### config.mk
export PLATFORM = asap7
export DESIGN_NAME = div8_seq
export DESIGN_NICKNAME = d
export VERILOG_FILES = /design/src/rtl/div_pkg.sv /design/src/rtl/sub_nbit.sv /design/src/rtl/div8_seq.sv
export SDC_FILE = /design/constraint.sdc
export NUM_CORES = 1
export LEC_CHECK = 0
export BUFFER_PORTS_ARGS = -buffer_cell BUFx2_ASAP7_75t_R
export CAP_MARGIN = 20
export CORE_MARGIN = 1
export CORE_UTILIZATION = 58
export CORNER = BC
export CTS_CLUSTER_SIZE = 16
export DETAILED_ROUTE_END_ITERATION = 16
export GPL_TIMING_DRIVEN = 0
export PLACE_DENSITY = 0.91
export SLEW_MARGIN = 20
export SYNTH_ARGS = -nofsm -noshare
export SYNTH_HDL_FRONTEND = slang
export SYNTH_SLANG_ARGS = --single-unit
export TNS_END_PERCENT = 5
### constraint.sdc
# times in ps, capacitances in fF
create_clock -name clk -period 240 [get_ports clk]
set_input_delay 0 -clock clk [delete_from_list [all_inputs] [get_ports clk]]
set_output_delay 0 -clock clk [all_outputs]
set_load 1 [all_outputs]
### src/rtl/div_pkg.sv
// Shared types and sizing helpers for the sequential divider.
package div_pkg;

  typedef enum logic [1:0] {
    IDLE = 2'd0,
    RUN  = 2'd1,
    DONE = 2'd2
  } state_t;

  localparam int unsigned DIV_WIDTH_DEFAULT = 8;

  // Bits needed to hold an iteration count from 0 up to w inclusive.
  function automatic int unsigned div_cnt_width(input int unsigned w);
    return $clog2(w + 1);
  endfunction

endpackage

### src/rtl/sub_nbit.sv
// N-bit subtractor built as a + ~b + 1; borrow is the inverted carry out.
module sub_nbit #(
  parameter int unsigned N = 9
) (
  input  logic [N-1:0] a,
  input  logic [N-1:0] b,
  output logic [N-1:0] diff,
  output logic         borrow
);

  logic [N:0] sum;

  assign sum    = {1'b0, a} + {1'b0, ~b} + (N+1)'(1);
  assign diff   = sum[N-1:0];
  assign borrow = ~sum[N];

endmodule

### src/rtl/div8_seq.sv
// Multi-cycle unsigned restoring divider, one quotient bit per clock,
// with a start/done handshake.
module div8_seq
  import div_pkg::*;
#(
  parameter int unsigned WIDTH = DIV_WIDTH_DEFAULT
) (
  input  logic             clk,
  input  logic             rst_n,
  input  logic             start,
  input  logic [WIDTH-1:0] dividend,
  input  logic [WIDTH-1:0] divisor,
  output logic             ready,
  output logic             busy,
  output logic             done,
  output logic [WIDTH-1:0] quotient,
  output logic [WIDTH-1:0] remainder,
  output logic             div_by_zero
);

  localparam int unsigned CW = div_cnt_width(WIDTH);
  localparam int unsigned TW = WIDTH + 1;

  state_t           state;
  logic [WIDTH-1:0] q_reg;
  logic [WIDTH-1:0] r_reg;
  logic [WIDTH-1:0] dvsr_reg;
  logic [CW-1:0]    count;

  logic [TW-1:0]    t_val;
  logic [TW-1:0]    d_val;
  logic             borrow;
  logic [WIDTH-1:0] r_next;
  logic [WIDTH-1:0] q_next;
  logic             unused_d_msb;

  // One restoring step: trial-subtract the divisor from {R, Q[MSB]}.
  assign t_val = {r_reg, q_reg[WIDTH-1]};

  sub_nbit #(
    .N(TW)
  ) u_sub (
    .a      (t_val),
    .b      ({1'b0, dvsr_reg}),
    .diff   (d_val),
    .borrow (borrow)
  );

  // R < divisor always holds, so a borrow-free difference never sets its MSB.
  assign unused_d_msb = d_val[WIDTH];
  assign r_next       = borrow ? t_val[WIDTH-1:0] : d_val[WIDTH-1:0];
  assign q_next       = {q_reg[WIDTH-2:0], ~borrow};

  assign ready = (state == IDLE);
  assign busy  = (state == RUN);

  // Control FSM, iteration counter and shift registers.
  always_ff @(posedge clk or negedge rst_n) begin
    if (!rst_n) begin
      state       <= IDLE;
      q_reg       <= '0;
      r_reg       <= '0;
      dvsr_reg    <= '0;
      count       <= '0;
      quotient    <= '0;
      remainder   <= '0;
      div_by_zero <= 1'b0;
      done        <= 1'b0;
    end else begin
      done <= 1'b0;
      case (state)
        IDLE: begin
          if (start) begin
            dvsr_reg <= divisor;
            if (divisor == '0) begin
              quotient    <= '1;
              remainder   <= dividend;
              div_by_zero <= 1'b1;
              done        <= 1'b1;
              state       <= DONE;
            end else begin
              q_reg       <= dividend;
              r_reg       <= '0;
              count       <= CW'(WIDTH);
              div_by_zero <= 1'b0;
              state       <= RUN;
            end
          end
        end
        RUN: begin
          q_reg <= q_next;
          r_reg <= r_next;
          count <= count - CW'(1);
          if (count == CW'(1)) begin
            quotient  <= q_next;
            remainder <= r_next;
            done      <= 1'b1;
            state     <= DONE;
          end
        end
        DONE: begin
          state <= IDLE;
        end
        default: begin
          state <= IDLE;
        end
      endcase
    end
  end

endmodule

==> impl_metrics.py, run 1 <==
metrics = {
    "cts": {
        "numCtsBuffers": 5,
        "cts.sink_count": 48,
        "cts.clk_slew.worst_paths_ps": 35,
        "worstSkewPairLatency_ps": 44,
        "cts_tree": "built",
        "ctsHtreeMaxLevel": 2,
        "cts_max_path_buffers": 2,
        "cts_root_buf": "BUFx2",
    },
    "timing": {
        "final_critical_delay_including_setup_and_external_delays_ps": 241.2,
        "clock_skew_ps": 5.390,
        "post-route-period-util_pct": 100.5,
        "worst_slack_ps": -1.181,
        "worst_hold_slack_ps": 2.801,
        "timing_worst_slew_pin_value_ps": 87.05,
        "setup-violations-final": 3,
        "slew_headroom_pct": 72.80,
        "timing_max_transition_violations_final": 0,
        "final_hold_violation_count": 0,
        "grt_setup_unrepaired": "yes",
        "maxClockFrequency_mhz": 4146,
    },
    "worst_setup_path": {
        "worst_r2r_endpoint": "remainder[5]",
        "timing.reg2reg.worst_path_depth": 7,
        "timing.critical_path.from_type": "register",
        "reg2reg_from": "r_reg[2]",
        "critPathCaptureType": "register",
        "timing_worst_setup_path_type": "register to register",
        "cp_max_fo": 8,
        "critical_path_arrival_ps": 271,
        "regToRegSetupSlack_ps": -1,
        "crit_required_ps": 270,
    },
    "floorplan": {
        "floorplan_core_area_um2": 66.48,
        "die_x_um": 10.25,
        "floorplan.die_area_um2": 105.0,
        "initial_core_util_pct": 59.36,
        "fp.dieH_um": 10.25,
        "design.portCount": 39,
        "placementRows": 30,
    },
    "yosys": {
        "synth_seq_area_share_pct": 46.10,
        "count_of_yosys_warnings_during_synthesis": 1,
        "ys_types": 38,
        "post-synth-top-area-cell": "DFFASRHQNx1",
        "synth_top_area_share_pct": 46.10,
        "post_synth_main_area_contributors": "DFFASRHQNx1, AOI21x1, INVx1",
        "synth_cells": 264,
        "synth.ff_latch_count": 48,
        "postSynth.topFlopCell": "DFFASRHQNx1",
        "ys_async_sr_fraction_pct": 100.0,
        "syn-cell-area_um2": 39.47,
        "syn-mean-instance-area_um2": 0.1495,
    },
    "finish": {
        "nNetsFinal": 433,
        "antenna_diode_count": 0,
        "fill_cells": 299,
        "final_layout_size_suffix_gt1_share_pct": 39.61,
        "final_cell_mix": "BUFx2, DFFASRHQNx1, TIEHIx1",
        "most_common_cell_after_layout_fill_and_taps_aside": "BUFx2",
        "area_delta_synth_final_pct": 29.41,
    },
    "drt": {
        "drt-pass1-iter-count": 4,
        "postRouteAntennaNets": 0,
        "viasPerCell": 6.755,
        "number_of_remaining_drc_errors": 0,
        "drt_wl_total_um": 889,
        "routedWlPerCell_um": 1.876,
        "dr_total_vias": 3202,
        "detail_route.iter0.violations": 88,
    },
    "status": {
        "outcome": "complete, but fails checks",
        "failed_checks": "negative setup slack",
    },
    "placement": {
        "dpl_worst_slack_ps": 4.433,
        "dp_hpwl_um": 556.7,
        "io_buffer_count": 38,
        "globalplace.congestion": 0.5355,
    },
    "hold_path": {
        "worstHoldStart": "divisor[2]",
        "hold_depth": 5,
        "hold_class": "input pin to register",
        "hold-path-endpoint": "dvsr_reg[2]",
    },
    "pwr": {
        "power.ir.vdd_worst_v": 0.009293,
        "power.density_cell_area_mw_per_mm2": 39690,
        "static-leakage-power_nw": 25.82,
    },
    "global_routing": {
        "grt_pass1_vias": 2823,
        "track_usage_pct": 9.982,
        "grt_start_max_net_pins": 27,
        "grt_first_pass_wirelength_um": 1310,
        "grt_overflow_total": 0,
    },
    "job": {
        "max_cap_viols": 0,
    },
}
-- synthesized netlist by cell type, types with 2 or more instances --
library cell  instances
DFFASRHQNx1          48
INVx1                36
NAND2x1              18
AND3x1               17
AOI21x1              17
AO21x1               16
NOR2x1               15
AND2x2                9
OA211x2               9
AO32x1                6
BUFx2                 6
OA21x2                6
XNOR2x2               6
AND4x1                5
AO221x1               5
OR3x1                 5
AO22x1                4
XNOR2x1               4
XOR2x2                4
OA22x2                3
OA31x2                3
AOI22x1               2
BUFx6f                2
NAND2x2               2
OR2x2                 2
OR3x2                 2
-- power by group --
part | total (mW) | switching [mW] | leakage (nW) | internal (mW)
combinational | 1.26 | 0.614 | 19.7 | 0.647
sequential | 0.608 | 0.124 | 5.60 | 0.484
clock | 0.158 | 0.104 | 0.500 | 0.0539
total | 2.03 | 0.842 | 25.8 | 1.18
-- kinds of logic (layout without fill, tap and decap cells) --
| logic type | Yosys count | after routing | synth area share [%] |
|---|---|---|---|
| DFF | 48 | 48 | 46.10 |
| buffers and inverters | 49 | 152 | 7.388 |
| AOI/OAI and AO/OA | 73 | 73 | 21.98 |
| adders and majority gates | 2 | 2 | 0.8496 |
| and+or+nand+nor | 77 | 77 | 17.73 |
| xor gates and xnor gates | 14 | 14 | 5.837 |
| other | 1 | 48 | 0.1108 |
-- metal layers --
| metal | global-route usage (%) | vias up | wire [um] |
|---|---|---|---|
| M7 | 0 | - | 0 |
| M6 | 0 | 0 | 0 |
| M5 | 2.817 | 0 | 26 |
| M4 | 2.986 | 33 | 106 |
| M3 | 21.61 | 279 | 491 |
| M2 | 21.11 | 1747 | 265 |
| M1 | - | 1143 | - |
-- cell type report --
class	instances	area (um^2)	share of cell area (%)
Timing Repair Buffer	95	7.086	13.87
Tie cell	48	2.100	4.111
Buffer	11	1.196	2.341
Clock buffer	6	0.5395	1.056
Sequential cell	48	18.20	35.63
Clock inverter	2	0.1750	0.3426
Inverter	38	1.720	3.369
Tap cell	60	1.750	3.426
Multi-Input combinational cell	166	18.31	35.86
-- per-stage QoR --
stage | util (%) | TNS (ps) | area, um^2 | power, mW | cells
after floorplan | - | 0 | 41.52 | 1.567 | 311
after global placement | 69.25 | 0 | 46.04 | 1.724 | 409
after detailed placement | 69.25 | 0 | 46.04 | 1.747 | 409
after CTS | 75.90 | 0 | 50.46 | 1.958 | 467
after global routing | 76.82 | -9.679 | 51.07 | 2.075 | 474
final | 76.82 | -2.287 | 51.07 | 2.027 | 474
-- how the worst max path moves through the flow --
stage,start,end,slack [ps],depth (start not counted)
5_1_grt,dvsr_reg[0],r_reg[4],-4,9
4_1_cts,q_reg[7],remainder[4],0.8,8
2_1_floorplan,dvsr_reg[5],remainder[5],16,7
3_3_place_gp,dvsr_reg[5],remainder[5],5,7
3_5_place_dp,dvsr_reg[3],remainder[5],4,7
6_report,r_reg[2],remainder[5],-1,7
-- critical path, stage by stage, from the launching register on --
cell,delay (ps)
DFFASRHQNx1,57
INVx1,18
AO22x1,24
AO32x1,27
OR3x2,36
NAND2x2,19
AND3x1,24
OA31x2,21
-- timing repair --
| item | 4_1_cts | 5_1_grt |
|---|---|---|
| hold endpoints to repair | 77 | 0 |
| gates resized for setup | 0 | 0 |
| hold buffers | 46 | 0 |
| gates cloned | 0 | 0 |
| pin swaps | 0 | 6 |
| setup buffers | 4 | 7 |
| setup endpoints to repair | 1 | 15 |
Power figures use the tool's default switching activity.
==> run 2, diff against run 1 <==
==> constraint.sdc (replaced) <==
# times in ps, capacitances in fF
create_clock -name clk -period 250 [get_ports clk]
set_input_delay 0 -clock clk [delete_from_list [all_inputs] [get_ports clk]]
set_output_delay 0 -clock clk [all_outputs]
set_load 1 [all_outputs]
==> run 2 against run 1 <==
- the flow now finishes without violations
- clock power is 5% lower
- worst hold slack gained 0.65 ps
- sequential share of layout area is 0.68 points higher
- critical endpoint unchanged
- highest routed layer unchanged
==> impl_metrics.py, run 2 (same netlist as run 1, synthesis figures left out) <==
metrics = {
    "floorplan": {
        "initial_core_util_pct": 59.36,
        "placementRows": 30,
        "floorplan_core_area_um2": 66.48,
        "floorplan.die_area_um2": 105.0,
        "design.portCount": 39,
        "die_x_um": 10.25,
        "fp.dieH_um": 10.25,
    },
    "drt": {
        "detail_route.iter0.violations": 125,
        "drt_wl_total_um": 790,
        "drt-pass1-iter-count": 4,
        "dr_total_vias": 3005,
        "postRouteAntennaNets": 0,
        "number_of_remaining_drc_errors": 0,
        "viasPerCell": 6.490,
        "routedWlPerCell_um": 1.706,
    },
    "worst_setup_path": {
        "reg2reg_from": "dvsr_reg[5]",
        "cp_max_fo": 8,
        "timing.critical_path.max_delay_family": "simple AND/OR/NAND/NOR gates",
        "critical_path_arrival_ps": 274,
        "regToRegSetupSlack_ps": 7,
        "timing.critical_path.slowest_cell_delay_ps": 58,
        "cp_num_buf_inv": 0,
        "timing.critical_path.from_type": "register",
        "timing.reg2reg.worst_path_depth": 7,
        "worst_r2r_endpoint": "remainder[5]",
        "critPathCaptureType": "register",
        "crit_required_ps": 281,
        "worstPathCellList": "XNOR2x2 > AND2x2 > AO32x1 > OR3x2 > NAND2x2 > AND3x1 > OA31x2",
        "slowest_stage": "DFFASRHQNx1",
        "timing_worst_setup_path_type": "register to register",
    },
    "hold_path": {
        "hold-path-endpoint": "dvsr_reg[6]",
        "hold_depth": 5,
        "hold_class": "input pin to register",
        "worstHoldStart": "divisor[6]",
    },
    "timing": {
        "setup-violations-final": 0,
        "final_hold_violation_count": 0,
        "clock_skew_ps": 4.637,
        "timing_worst_slew_pin_value_ps": 83.79,
        "grt_setup_unrepaired": "no",
        "final_critical_delay_including_setup_and_external_delays_ps": 243.2,
        "worst_hold_slack_ps": 3.455,
        "slew_headroom_pct": 73.82,
        "post-route-period-util_pct": 97.28,
        "maxClockFrequency_mhz": 4112,
        "timing_max_transition_violations_final": 0,
        "setup-tns-final_ps": 0,
    },
    "finish": {
        "final_cell_mix": "BUFx2, DFFASRHQNx1, TIEHIx1",
        "area_delta_synth_final_pct": 26.97,
        "final_layout_size_suffix_gt1_share_pct": 37.97,
        "most_common_cell_after_layout_fill_and_taps_aside": "BUFx2",
        "nNetsFinal": 422,
        "antenna_diode_count": 0,
        "fin_util_pct": 75.37,
    },
    "global_routing": {
        "gr-usage-m2_pct": 20.83,
        "grt_first_pass_wirelength_um": 1286,
        "grt.m3_usage_pct": 21.09,
        "track_usage_pct": 9.817,
        "grt_pass1_vias": 2807,
        "grt_start_max_net_pins": 27,
        "grt_overflow_total": 0,
        "top_usage_layer": "M3",
        "grtUsagem4_pct": 2.906,
    },
    "cts": {
        "cts_root_buf": "BUFx2",
        "numCtsBuffers": 5,
        "postCtsSetupBuffers": 0,
        "worstSkewPairLatency_ps": 43,
        "cts_tree": "built",
        "cts_max_path_buffers": 2,
        "cts.clk_slew.worst_paths_ps": 33,
        "ctsHtreeMaxLevel": 2,
        "cts.sink_count": 48,
    },
    "placement": {
        "globalplace.congestion": 0.5355,
        "dp_hpwl_um": 556.7,
        "io_buffer_count": 38,
    },
    "pwr": {
        "design_power_total_mw": 1.872,
        "power.density_cell_area_mw_per_mm2": 37360,
        "power.ir.vdd_worst_v": 0.008463,
        "static-leakage-power_nw": 24.94,
    },
    "status": {
        "outcome": "finished, final reports clean",
    },
    "job": {
        "max_cap_viols": 0,
    },
}
==> run 2: worst max-delay path by stage <==
stage                startpoint           end  cells past startpoint
global placement    dvsr_reg[5]  remainder[5]                      7
global route        dvsr_reg[5]  remainder[5]                      7
CTS                 dvsr_reg[3]  remainder[5]                      7
floorplan           dvsr_reg[5]  remainder[5]                      7
finish              dvsr_reg[5]  remainder[5]                      7
detailed placement  dvsr_reg[3]  remainder[5]                      7
==> run 2: worst reg2reg max path, stage delays in order (launching register included) <==
cell and delay [ps]:
DFFASRHQNx1 58, XNOR2x2 34, AND2x2 15, AO32x1 23, OR3x2 36, NAND2x2 21, AND3x1 24, OA31x2 21
==> run 2: layout make-up <==
class,instances,area [um^2]
tie,48,2.100
inverter,38,1.720
timing repair buffer,84,6.124
buffer,11,1.196
multi-input combinational,166,18.31
clock buffer,6,0.5395
sequential,48,18.20
clock inverter,2,0.1750
fill,321,16.37
tap,60,1.750
==> run 2: metrics by stage <==
stage          cell area [um^2]  setup slack [ps]  std cells
2_1_floorplan             41.52             25.68        311
3_5_place_dp              46.04             14.43        409
4_1_cts                   50.11             9.350        463
5_1_grt                   50.11             3.198        463
3_3_place_gp              46.04             15.24        409
6_report                  50.11             6.791        463
==> run 2: power breakdown <==
| group | leakage [nW] | switching [mW] | total [mW] | internal [mW] |
|---|---|---|---|---|
| clock network | 0.500 | 0.0985 | 0.150 | 0.0515 |
| logic | 18.8 | 0.552 | 1.13 | 0.581 |
| registers | 5.60 | 0.125 | 0.590 | 0.465 |
==> run 2: what timing repair did <==
action                                  4_1_cts  5_1_grt
gates resized for setup                       0        0
hold buffers                                 46        0
endpoints found under the setup margin        0        0
hold endpoints to repair                     77        0
==> run 2: per-layer routing <==
| metal | vias to the layer above | wire length, um |
|---|---|---|
| M6 | 0 | 0 |
| M5 | 0 | 28 |
| M3 | 217 | 424 |
| M2 | 1636 | 241 |
| M7 | - | 0 |
| M4 | 33 | 95 |
| M1 | 1119 | - |
